`src/rtl/mem_bus_sequencer.sv`:
```
`default_nettype none
// ============================================================================
// Module      : mem_bus_sequencer
// Description : Moore FSM sequencing address/data capture through an external
//               mux and a request/ready memory handshake with a WAIT timeout.
// Revision    : 1.0 - initial release
// ============================================================================
module mem_bus_sequencer #(
  parameter int DataWidth    = 32,
  parameter int AddrWidth    = 24,
  parameter int TimeoutLimit = 16
) (
  input  logic                 clock,
  input  logic                 reset,
  input  logic                 Start,
  input  logic                 Read_Write,
  input  logic [DataWidth-1:0] Mux_Out,
  input  logic                 Mem_Ready,
  input  logic [DataWidth-1:0] Mem_Data_In,
  output logic                 A_Select,
  output logic [AddrWidth-1:0] Mem_Addr,
  output logic [DataWidth-1:0] Mem_Data_Out,
  output logic                 Mem_Req,
  output logic                 Mem_WE,
  output logic [DataWidth-1:0] Rd_Data,
  output logic                 Busy,
  output logic                 Done,
  output logic                 Timeout_Err
);

  localparam logic [4:0] c_cnt_last = 5'(TimeoutLimit - 1);

  typedef enum logic [2:0] {
    S_IDLE = 3'd0,
    S_ADDR = 3'd1,
    S_DATA = 3'd2,
    S_WAIT = 3'd3,
    S_DONE = 3'd4
  } state_t;

  state_t               r_state;
  state_t               w_next;
  logic                 r_write;
  logic [4:0]           r_cnt;
  logic [AddrWidth-1:0] r_addr;
  logic [DataWidth-1:0] r_wdata;
  logic [DataWidth-1:0] r_rdata;
  logic                 r_timeout;
  logic                 w_expire;

  // Ready in the final WAIT cycle takes precedence over the timeout.
  assign w_expire = !Mem_Ready && (r_cnt == c_cnt_last);

  always_ff @(posedge clock) begin
    if (reset) begin
      r_state <= S_IDLE;
    end else begin
      r_state <= w_next;
    end
  end

  always_ff @(posedge clock) begin
    if (reset) begin
      r_write   <= 1'b0;
      r_cnt     <= 5'd0;
      r_addr    <= '0;
      r_wdata   <= '0;
      r_rdata   <= '0;
      r_timeout <= 1'b0;
    end else begin
      case (r_state)
        S_IDLE: begin
          if (Start) begin
            r_write   <= Read_Write;
            r_cnt     <= 5'd0;
            r_timeout <= 1'b0;
          end
        end
        S_ADDR: r_addr  <= Mux_Out[AddrWidth-1:0];
        S_DATA: r_wdata <= Mux_Out;
        S_WAIT: begin
          r_cnt <= r_cnt + 5'd1;
          if (Mem_Ready) begin
            if (!r_write) begin
              r_rdata <= Mem_Data_In;
            end
          end else if (w_expire) begin
            r_timeout <= 1'b1;
          end
        end
        default: ;
      endcase
    end
  end

  always_comb begin
    w_next = r_state;
    case (r_state)
      S_IDLE:  w_next = Start ? S_ADDR : S_IDLE;
      S_ADDR:  w_next = r_write ? S_DATA : S_WAIT;
      S_DATA:  w_next = S_WAIT;
      S_WAIT:  w_next = (Mem_Ready || w_expire) ? S_DONE : S_WAIT;
      S_DONE:  w_next = S_IDLE;
      default: w_next = S_IDLE;
    endcase
  end

  assign A_Select     = (r_state == S_DATA);
  assign Mem_Req      = (r_state == S_WAIT);
  assign Mem_WE       = (r_state == S_WAIT) && r_write;
  assign Busy         = (r_state != S_IDLE);
  assign Done         = (r_state == S_DONE);
  assign Mem_Addr     = r_addr;
  assign Mem_Data_Out = r_wdata;
  assign Rd_Data      = r_rdata;
  assign Timeout_Err  = r_timeout;

endmodule
`default_nettype wire
```
`config.mk`:
```
export PLATFORM = ihp-sg13g2
export DESIGN_NAME = mem_bus_sequencer
export DESIGN_NICKNAME = d
export VERILOG_FILES = /design/src/rtl/mem_bus_sequencer.sv
export SDC_FILE = /design/constraint.sdc
export NUM_CORES = 1
export LEC_CHECK = 0
export BUFFER_PORTS_ARGS = -buffer_cell sg13g2_buf_2
export CORE_ASPECT_RATIO = 0.75
export CORE_UTILIZATION = 25
export CTS_CLUSTER_DIAMETER = 150
export DETAILED_ROUTE_END_ITERATION = 12
export PLACE_DENSITY = 0.41
export SYNTH_ARGS = -nofsm -noshare
export SYNTH_HDL_FRONTEND = slang
export SYNTH_SLANG_ARGS = --single-unit
export TNS_END_PERCENT = 20
```
`constraint.sdc`:
```
create_clock -name clock -period 1.85 [get_ports clock]
set_clock_uncertainty 0.05 [all_clocks]
set_input_delay 0.555 -clock clock [delete_from_list [all_inputs] [get_ports clock]]
set_output_delay 0.555 -clock clock [all_outputs]
set_load 0.02 [all_outputs]
```
==> results.sh, run 1 <==
export IMPL_place_hpwl_um=15700
export IMPL_synth_seq_cells=98
export IMPL_htree_levels=4
export IMPL_grt_metal3_usage=0.0894
export IMPL_vias_per_cell=4.89
export IMPL_max_freq_mhz=612
export IMPL_drtAntennaViolNets=0
export IMPL_drt_first_pass_iters=4
export IMPL_numCtsBuffers=17
export IMPL_finalSetupTns_ns=0
export IMPL_grt_pass1_vias=3995
export IMPL_ir_worst_vdd_v=0.0139
export IMPL_vias=3715
export IMPL_clock_root_buffer="buf_8"
export IMPL_post_route_drc_count=0
export IMPL_slew_violations=0
export IMPL_path_cells="nand3b_1, inv_1, and2_1, buf_2"
export IMPL_cts_hold_buf=0
export IMPL_grt_busiest_layer="Metal2"
export IMPL_status="finished, violations left"
export IMPL_cp_max_fo=8
export IMPL_syn_avg_cell_area_um2=17.9
export IMPL_metal2_usage=0.140
export IMPL_synth_seq_area_share=0.593
export IMPL_p_leak_nw=1310
export IMPL_cp_data_arrival_time_ns=1.03
export IMPL_diodes=0
export IMPL_tap_cells=0
export IMPL_synthCells=453
export IMPL_antenna_found_initial=0
export IMPL_min_period_over_period=0.883
export IMPL_slowest_delay_ns=0.26
export IMPL_grt_ovfl_total=0
export IMPL_regArea_mm2=0.00480
export IMPL_gp_congestion=0.502
export IMPL_grt_pass1_wl_um=29000
export IMPL_fin_nets=816
export IMPL_power_per_cell_area_mw_per_mm2=496
export IMPL_metal4_usage=0
export IMPL_worstSetupPathType="flip-flop to output pin"
export IMPL_yosysTopAreaCellShare=0.593
export IMPL_drv_fanout=1
export IMPL_slowest_stage="dfrbpq_1"
export IMPL_maxCapViolations=0
export IMPL_endpoint_kind="output pin"
export IMPL_finalSetupViolations=0
export IMPL_drt_iter0_markers=88
export IMPL_cts_sinks=98
export IMPL_start_kind="flip-flop"
export IMPL_pin_count=163
export IMPL_finalCriticalPeriod_ns=1.63
export IMPL_slew_headroom=0.899
export IMPL_start_util=0.258
export IMPL_violations="fanout limit"
export IMPL_hold_class="flip-flop to flip-flop"
export IMPL_cts_path_max_buffers=2
export IMPL_ys_warn_count=1
export IMPL_dieArea_mm2=0.0463
export IMPL_ys_types=26
export IMPL_timing_final_hold_violations=0
export IMPL_track_usage=0.0560
export IMPL_synth_area_leader_cell="dfrbpq_1"
export IMPL_drive_above_1_share=0.327
export IMPL_grt_max_degree=17
export IMPL_drt_wl_total_um=19300
export IMPL_cts_resized=0
export IMPL_cts_tree="built"
export IMPL_grt_setup_unrepaired="false"
export IMPL_portBuffers=162
export IMPL_multi_input_area_mm2=0.00287
export IMPL_cp_required_ns=1.24
export IMPL_core_mm2=0.0314
export IMPL_wl_per_cell_um=25.5
export IMPL_synth_area_leaders="dfrbpq_1, nand2_1, a21oi_1"
export IMPL_finish_utilization=0.352
export IMPL_cts_setup_buffers=0
export IMPL_synthFlopType="dfrbpq_1"
export IMPL_num_rows=40
export IMPL_fp_dieH_um=191
export IMPL_chipWidth_um=243
export IMPL_clk_latency_ns=0.30
export IMPL_worstMarginPinSlew_ns=0.253
export IMPL_clk_pin_slew_ns=0.03
export IMPL_fillers=2098
export IMPL_synthesis_area_mm2=0.00809
export IMPL_syn2layout_area_growth_pct=36.5
[layout by cell type, fill, tap and decap left out]
cell | synthesis | routed
a21oi_1 | 69 | 69
a21oi_2 | 30 | 30
and2_1 | 2 | 2
and3_1 | 1 | 1
buf_1 | 15 | 42
buf_16 | 0 | 16
buf_2 | 5 | 167
buf_8 | 9 | 1
dfrbpq_1 | 98 | 98
inv_1 | 2 | 16
inv_2 | 1 | 1
nand2_1 | 152 | 152
nand2_2 | 31 | 31
nand2b_1 | 4 | 4
nand3_1 | 6 | 6
nand3b_1 | 1 | 1
nor2_1 | 5 | 5
nor2b_1 | 5 | 5
nor2b_2 | 2 | 2
nor3_1 | 3 | 3
nor4_1 | 3 | 3
o21ai_1 | 2 | 2
or2_1 | 2 | 2
or4_1 | 1 | 1
tiehi | 1 | 98
xnor2_1 | 1 | 1
[area by class of cell]
| cell class | instances | share of cell area |
|---|---|---|
| Sequential cell | 98 | 0.435 |
| Multi-Input combinational cell | 320 | 0.260 |
| Timing Repair Buffer | 209 | 0.165 |
| Clock buffer | 17 | 0.0678 |
| Tie cell | 98 | 0.0644 |
| Clock inverter | 14 | 0.00690 |
| Inverter | 3 | 0.00164 |
[Yosys cell counts, drive strengths merged, types with 2 or more instances]
| cell type | count |
|---|---|
| buf | 31 |
| inv | 3 |
| or2 | 2 |
| nor3 | 3 |
| nor2b | 7 |
| nand3 | 6 |
| nand2 | 183 |
| nor2 | 5 |
| and2 | 2 |
| a21oi | 99 |
| o21ai | 2 |
| dfrbpq | 98 |
| nor4 | 3 |
| nand2b | 4 |
[worst max-delay path, delay by kind of cell (launching register included)]
family	cells	cell delay (ns)
buf+inv	2	0.23
flops	1	0.26
simple gates	2	0.24
[worst paths after layout]
check | startpoint | endpoint | slack [ns] | cells after the start
setup / recovery | r_state[1]$_SDFF_PP0_ | Mem_WE | 0.22 | 4
hold / removal | Mem_Data_Out[3]$_SDFFE_PP0P_ | Mem_Data_Out[3]$_SDFFE_PP0P_ | 0.25 | 2
hold reg to reg | Mem_Data_Out[3]$_SDFFE_PP0P_ | Mem_Data_Out[3]$_SDFFE_PP0P_ | 0.25 | 2
setup reg to reg | r_state[1]$_SDFF_PP0_ | Rd_Data[4]$_SDFFE_PP0P_ | 0.52 | 6
[stage by stage]
| stage | cells | cell area (um2) | worst slack, ns | total power [mW] | hold slack, ns |
|---|---|---|---|---|---|
| 2_1_floorplan | 550 | 8790 | 0.550 | 3.33 | 0.235 |
| 3_3_place_gp | 727 | 10200 | 0.325 | 3.53 | 0.235 |
| 3_5_place_dp | 728 | 10200 | 0.299 | 3.53 | 0.242 |
| 4_1_cts | 759 | 11000 | 0.170 | 5.56 | 0.251 |
| 5_1_grt | 759 | 11000 | 0.131 | 5.68 | 0.262 |
| 6_report | 759 | 11000 | 0.216 | 5.48 | 0.246 |
[power breakdown]
| part | total, mW | internal [mW] | switching [mW] |
|---|---|---|---|
| Clock | 1.99 | 1.32 | 0.672 |
| Combinational | 0.447 | 0.165 | 0.282 |
| Sequential | 3.04 | 3.00 | 0.0411 |
| Total | 5.48 | 4.49 | 0.995 |
[kinds of logic (layout without fill, tap and decap cells)]
kind of cell           after synthesis  after routing  synth area share
AND/OR/NAND/NOR                    218            218             0.219
AO/OA/AOI/OAI                      101            101             0.133
flip-flops                          98             98             0.593
buffers and inverters               34            243            0.0511
other                                1             98          0.000897
XOR/XNOR                             1              1           0.00179
[registers in the layout (all words and copies together) (netlist names)]
register	cells
Mem_Data_Out	32
Mem_Addr	24
r_state	3
Rd_Data	32
r_cnt	5
r_write	1
Timeout_Err	1
[layer usage]
layer   routed length (um)  vias to the layer above
Metal1                   -                     2063
Metal3                8300                       12
Metal5                   0                        -
Metal2               11000                     1640
Metal4                  63                        0
Note: power is estimated with default switching activity, not from simulation.
==> run 2, diff against run 1 <==
CTS_BUF_LIST = sg13g2_buf_16   (was default)
==> run 2 against run 1 <==
  * The run still ends with fanout limit unresolved
  * Clock power about the same
  * Critical path depth stayed put
  * Clock-buffer cell count is the same
  * Final area up 0.20%
  * Maximum frequency up 5.3%
  * Final cell count did not move
  * Flip-flop and latch count unchanged
  * Via count hardly changed
  * Non-clock buffer count is the same
  * Sequential share of layout area fell by 0.085 points
  * Largest cell class unchanged
==> results.sh, run 2 (synthesis gave the netlist of run 1 again) <==
export IMPL_vias_per_cell=4.89
export IMPL_post_route_drc_count=0
export IMPL_cts_sinks=98
export IMPL_diodes=0
export IMPL_grt_setup_unrepaired="false"
export IMPL_drt_wl_total_um=19300
export IMPL_pin_count=163
export IMPL_cp_required_ns=1.24
export IMPL_chipWidth_um=243
export IMPL_cts_path_max_buffers=2
export IMPL_antenna_found_initial=0
export IMPL_slew_violations=0
export IMPL_clock_root_buffer="buf_16"
export IMPL_start_util=0.258
export IMPL_slowest_stage="dfrbpq_1"
export IMPL_grt_pass1_wl_um=29000
export IMPL_layout_commonest_cell="buf_2"
export IMPL_finalSetupViolations=0
export IMPL_wl_per_cell_um=25.5
export IMPL_violations="fanout limit"
export IMPL_grt_pass1_vias=3995
export IMPL_track_usage=0.0561
export IMPL_fin_nets=816
export IMPL_htree_levels=4
export IMPL_core_mm2=0.0314
export IMPL_syn2layout_area_growth_pct=36.8
export IMPL_cts_resized=0
export IMPL_layout_common_cells="buf_2, nand2_1, dfrbpq_1, tiehi, a21oi_1"
export IMPL_hold_class="flip-flop to flip-flop"
export IMPL_cts_tree="built"
export IMPL_ir_worst_vdd_v=0.0138
export IMPL_path_cells="nand3b_1, inv_1, and2_1, buf_2"
export IMPL_numCtsBuffers=17
export IMPL_max_freq_mhz=645
export IMPL_slew_headroom=0.896
export IMPL_drt_iter0_markers=94
export IMPL_drt_first_pass_iters=4
export IMPL_finalCriticalPeriod_ns=1.55
export IMPL_num_rows=40
export IMPL_drive_above_1_share=0.327
export IMPL_endpoint_kind="output pin"
export IMPL_timing_final_hold_violations=0
export IMPL_grt_max_degree=17
export IMPL_status="finished, violations left"
export IMPL_worstMarginPinSlew_ns=0.260
export IMPL_maxCapViolations=0
export IMPL_portBuffers=162
export IMPL_cp_max_fo=8
export IMPL_whs_endpoint="Mem_Data_Out[3]$_SDFFE_PP0P_"
export IMPL_tap_cells=0
export IMPL_cts_setup_buffers=0
export IMPL_wl_metal2_um=11000
export IMPL_dieArea_mm2=0.0463
export IMPL_cts_hold_buf=0
export IMPL_min_period_over_period=0.839
export IMPL_fp_dieH_um=191
export IMPL_total_power_mw=5.52
export IMPL_clk_pin_slew_ns=0.03
export IMPL_gp_congestion=0.502
export IMPL_reg2reg_slack_ns=0.53
export IMPL_dpl_cell_area_mm2=0.0102
export IMPL_worstSetupPathType="flip-flop to output pin"
export IMPL_cp_data_arrival_time_ns=0.95
export IMPL_r2r_end="Rd_Data[4]$_SDFFE_PP0P_"
export IMPL_finalSetupTns_ns=0
export IMPL_top_layer_used="Metal4"
export IMPL_power_per_cell_area_mw_per_mm2=498
export IMPL_p_leak_nw=1310
export IMPL_place_hpwl_um=15700
export IMPL_drv_fanout=1
export IMPL_fillers=2096
export IMPL_route_metal4_wl_um=56
export IMPL_final_cell_area_mm2=0.0111
export IMPL_reg2reg_from="r_state[1]$_SDFF_PP0_"
export IMPL_vias=3713
export IMPL_hold_start="Mem_Data_Out[3]$_SDFFE_PP0P_"
export IMPL_drtAntennaViolNets=0
export IMPL_rr_worst_depth=6
export IMPL_hold_path_depth=2
export IMPL_grt_ovfl_total=0
export IMPL_clk_latency_ns=0.21
export IMPL_startpoint="r_state[1]$_SDFF_PP0_"
export IMPL_slowest_delay_ns=0.26
export IMPL_wl_metal3_um=8290
export IMPL_start_kind="flip-flop"
==> run 2: per-layer routing <==
layer   track usage  vias to the layer above
Metal5            0                        -
Metal4            0                        0
Metal1            -                     2061
Metal3       0.0896                       10
Metal2        0.140                     1642
==> run 2: stage by stage <==
step,hold WS (ns),util,instances,setup slack [ns]
3_3_place_gp,0.235,0.326,727,0.325
2_1_floorplan,0.235,-,550,0.550
6_report,0.245,0.353,759,0.299
4_1_cts,0.250,0.353,759,0.251
5_1_grt,0.261,0.353,759,0.217
3_5_place_dp,0.242,0.326,728,0.299
==> run 2: cell type report <==
class / count / area (um2) / area share
Sequential cell: 98 / 4800 / 0.434
Tie cell: 98 / 711 / 0.0643
Clock buffer: 17 / 771 / 0.0697
Timing Repair Buffer: 209 / 1820 / 0.164
Inverter: 3 / 18.1 / 0.00164
Multi-Input combinational cell: 320 / 2870 / 0.259
Clock inverter: 14 / 76.2 / 0.00689
==> run 2: worst max-delay path: cells and delay by family, from the launching register on <==
kind	cells	cell delay [ns]
simple gates	2	0.24
buf+inv	2	0.23
flops	1	0.26
==> run 2: where the power goes <==
part	switching [mW]	internal, mW
Clock	0.672	1.35
Sequential	0.0411	3.01
Combinational	0.282	0.165
==> run 2: worst max path at each step <==
| stage | to | slack, ns | cells after the start |
|---|---|---|---|
| global placement | Rd_Data[4]$_SDFFE_PP0P_ | 0.33 | 6 |
| global route | Mem_WE | 0.22 | 4 |
| CTS | Mem_WE | 0.25 | 4 |
| floorplan | Mem_WE | 0.55 | 5 |
| detailed placement | Rd_Data[27]$_SDFFE_PP0P_ | 0.30 | 6 |
| finish | Mem_WE | 0.30 | 4 |
==> run 3, diff against run 2 <==
PLACE_DENSITY = 0.43   (was 0.41)
clock period = 1.4 ns   (was 1.85 ns; I/O delays follow)
==> run 3 against run 2 <==
  * The flow still finishes with violations (fanout limit)
  * Register-to-register slack lost 0.36 ns
  * Wire length shrank 1.0%
  * First-iteration DRC count grew 24%
  * Die area is the same
  * Via count shrank 0.73%
  * Final area grew 1.9%
  * Critical path depth is the same
  * Final cell count grew 0.92%
  * Power grew 33%
  * Critical path type unchanged
==> results.sh, run 3 (synthesis gave the netlist of run 1 again) <==
export IMPL_worstMarginPinSlew_ns=0.239
export IMPL_start_kind="flip-flop"
export IMPL_num_rows=40
export IMPL_fin_nets=823
export IMPL_dp_slack_ns=0.0857
export IMPL_drt_wl_total_um=19100
export IMPL_endpoint_kind="output pin"
export IMPL_wl_per_cell_um=25.0
export IMPL_status="finished, violations left"
export IMPL_cts_path_max_buffers=2
export IMPL_pwr_share_comb=0.085
export IMPL_grt_max_degree=17
export IMPL_portBuffers=162
export IMPL_cts_tree="built"
export IMPL_grt_ovfl_total=0
export IMPL_hold_start="Mem_Data_Out[24]$_SDFFE_PP0P_"
export IMPL_rr_worst_depth=7
export IMPL_tap_cells=0
export IMPL_cp_required_ns=0.93
export IMPL_finalCriticalPeriod_ns=1.33
export IMPL_grt_setup_unrepaired="true"
export IMPL_dieArea_mm2=0.0463
export IMPL_drv_fanout=1
export IMPL_max_freq_mhz=752
export IMPL_vias=3686
export IMPL_layout_common_cells="buf_2, nand2_1, tiehi"
export IMPL_grt_pass1_vias=4106
export IMPL_drt_first_pass_iters=4
export IMPL_whs_endpoint="Mem_Data_Out[24]$_SDFFE_PP0P_"
export IMPL_slew_violations=0
export IMPL_clk_latency_ns=0.21
export IMPL_htree_levels=4
export IMPL_hold_path_depth=2
export IMPL_drt_iter0_markers=117
export IMPL_startpoint="r_state[1]$_SDFF_PP0_"
export IMPL_route_metal4_wl_um=33
export IMPL_p_sw_mw=1.32
export IMPL_slew_headroom=0.905
export IMPL_clock_root_buffer="buf_16"
export IMPL_final_cells=766
export IMPL_clk_pin_slew_ns=0.03
export IMPL_r2r_end="Rd_Data[26]$_SDFFE_PP0P_"
export IMPL_p_leak_nw=1310
export IMPL_timing_final_hold_violations=0
export IMPL_drtAntennaViolNets=0
export IMPL_antenna_found_initial=0
export IMPL_violations="fanout limit"
export IMPL_drive_above_1_share=0.347
export IMPL_grt_pass1_wl_um=29300
export IMPL_reg2reg_from="r_state[2]$_SDFF_PP0_"
export IMPL_core_mm2=0.0314
export IMPL_finalSetupViolations=0
export IMPL_cp_max_fo=6
export IMPL_cts_setup_buffers=0
export IMPL_ir_worst_vdd_v=0.00812
export IMPL_postLayoutSetupSlackWorst_ns=0.0701
export IMPL_vias_per_cell=4.81
export IMPL_track_usage=0.0561
export IMPL_power_per_cell_area_mw_per_mm2=649
export IMPL_worstSetupPathType="flip-flop to output pin"
export IMPL_dpl_cell_count=735
export IMPL_clock_power_share=0.365
export IMPL_cts_hold_buf=0
export IMPL_p_int_mw=6.00
export IMPL_place_hpwl_um=15600
export IMPL_fp_dieH_um=191
export IMPL_hold_class="flip-flop to flip-flop"
export IMPL_sequentialPowerShare=0.550
export IMPL_reg2reg_slack_ns=0.17
export IMPL_cp_data_arrival_time_ns=0.86
export IMPL_numCtsBuffers=17
export IMPL_pin_count=163
export IMPL_gp_congestion=0.513
export IMPL_maxCapViolations=0
export IMPL_wl_metal2_um=10700
export IMPL_min_period_over_period=0.950
export IMPL_wl_metal3_um=8410
export IMPL_diodes=0
export IMPL_post_route_drc_count=0
export IMPL_layout_commonest_cell="buf_2"
export IMPL_start_util=0.258
export IMPL_syn2layout_area_growth_pct=39.4
export IMPL_chipWidth_um=243
export IMPL_swShare=0.180
export IMPL_cts_sinks=98
==> run 3: area by class of cell <==
class | count | area (um2)
Inverter | 3 | 23.6
Tie cell | 98 | 711
Timing Repair Buffer | 216 | 2010
Clock inverter | 14 | 76.2
Fill cell | 2035 | 20100
Clock buffer | 17 | 771
Sequential cell | 98 | 4800
Multi-Input combinational cell | 320 | 2880
==> run 3: worst max-delay path, stage by stage, from the launching register on <==
cell,delay (ns)
dfrbpq_1,0.24
nand3b_1,0.14
inv_2,0.07
and2_1,0.10
buf_2,0.10
==> run 3: layer usage <==
layer | share of wire | vias to the layer above | GRT usage
Metal4 | 0.0017 | 0 | 0
Metal5 | 0 | - | 0
Metal1 | - | 2071 | -
Metal3 | 0.44 | 14 | 0.0925
Metal2 | 0.56 | 1601 | 0.136
==> run 3: metrics by stage <==
step / power [mW] / setup TNS, ns / area, um2 / util / hold slack [ns]
3_5_place_dp: 4.69 / 0 / 10400 / 0.332 / 0.238
6_report: 7.32 / 0 / 11300 / 0.360 / 0.242
3_3_place_gp: 4.68 / 0 / 10400 / 0.332 / 0.233
2_1_floorplan: 4.40 / 0 / 8790 / - / 0.235
4_1_cts: 7.42 / 0 / 11300 / 0.359 / 0.247
5_1_grt: 7.59 / -0.0230 / 11300 / 0.360 / 0.226
==> run 3: worst max path at each step <==
stage / endpoint / slack [ns] / cells past startpoint
detailed placement: Rd_Data[2]$_SDFFE_PP0P_ / 0.09 / 7
CTS: A_Select / 0.02 / 4
global route: Mem_WE / -0.02 / 4
finish: Mem_WE / 0.07 / 4
floorplan: Mem_WE / 0.23 / 5
global placement: Rd_Data[3]$_SDFFE_PP0P_ / 0.11 / 7
==> run 3: power groups by stage <==
| stage | clock (mW) | sequential [mW] | combinational (mW) |
|---|---|---|---|
| 2_1_floorplan | 0 | 4.11 | 0.286 |
| 3_3_place_gp | 0 | 4.06 | 0.628 |
| 3_5_place_dp | 0 | 4.06 | 0.633 |
| 4_1_cts | 2.76 | 4.03 | 0.636 |
| 5_1_grt | 2.86 | 4.03 | 0.700 |
| 6_report | 2.67 | 4.03 | 0.621 |
==> run 3: repair_timing <==
| item | in CTS | in global routing |
|---|---|---|
| pin swaps | 0 | 0 |
| endpoints found under the setup margin | 2 | 3 |
| cloned | 0 | 0 |
| resized for setup | 3 | 3 |
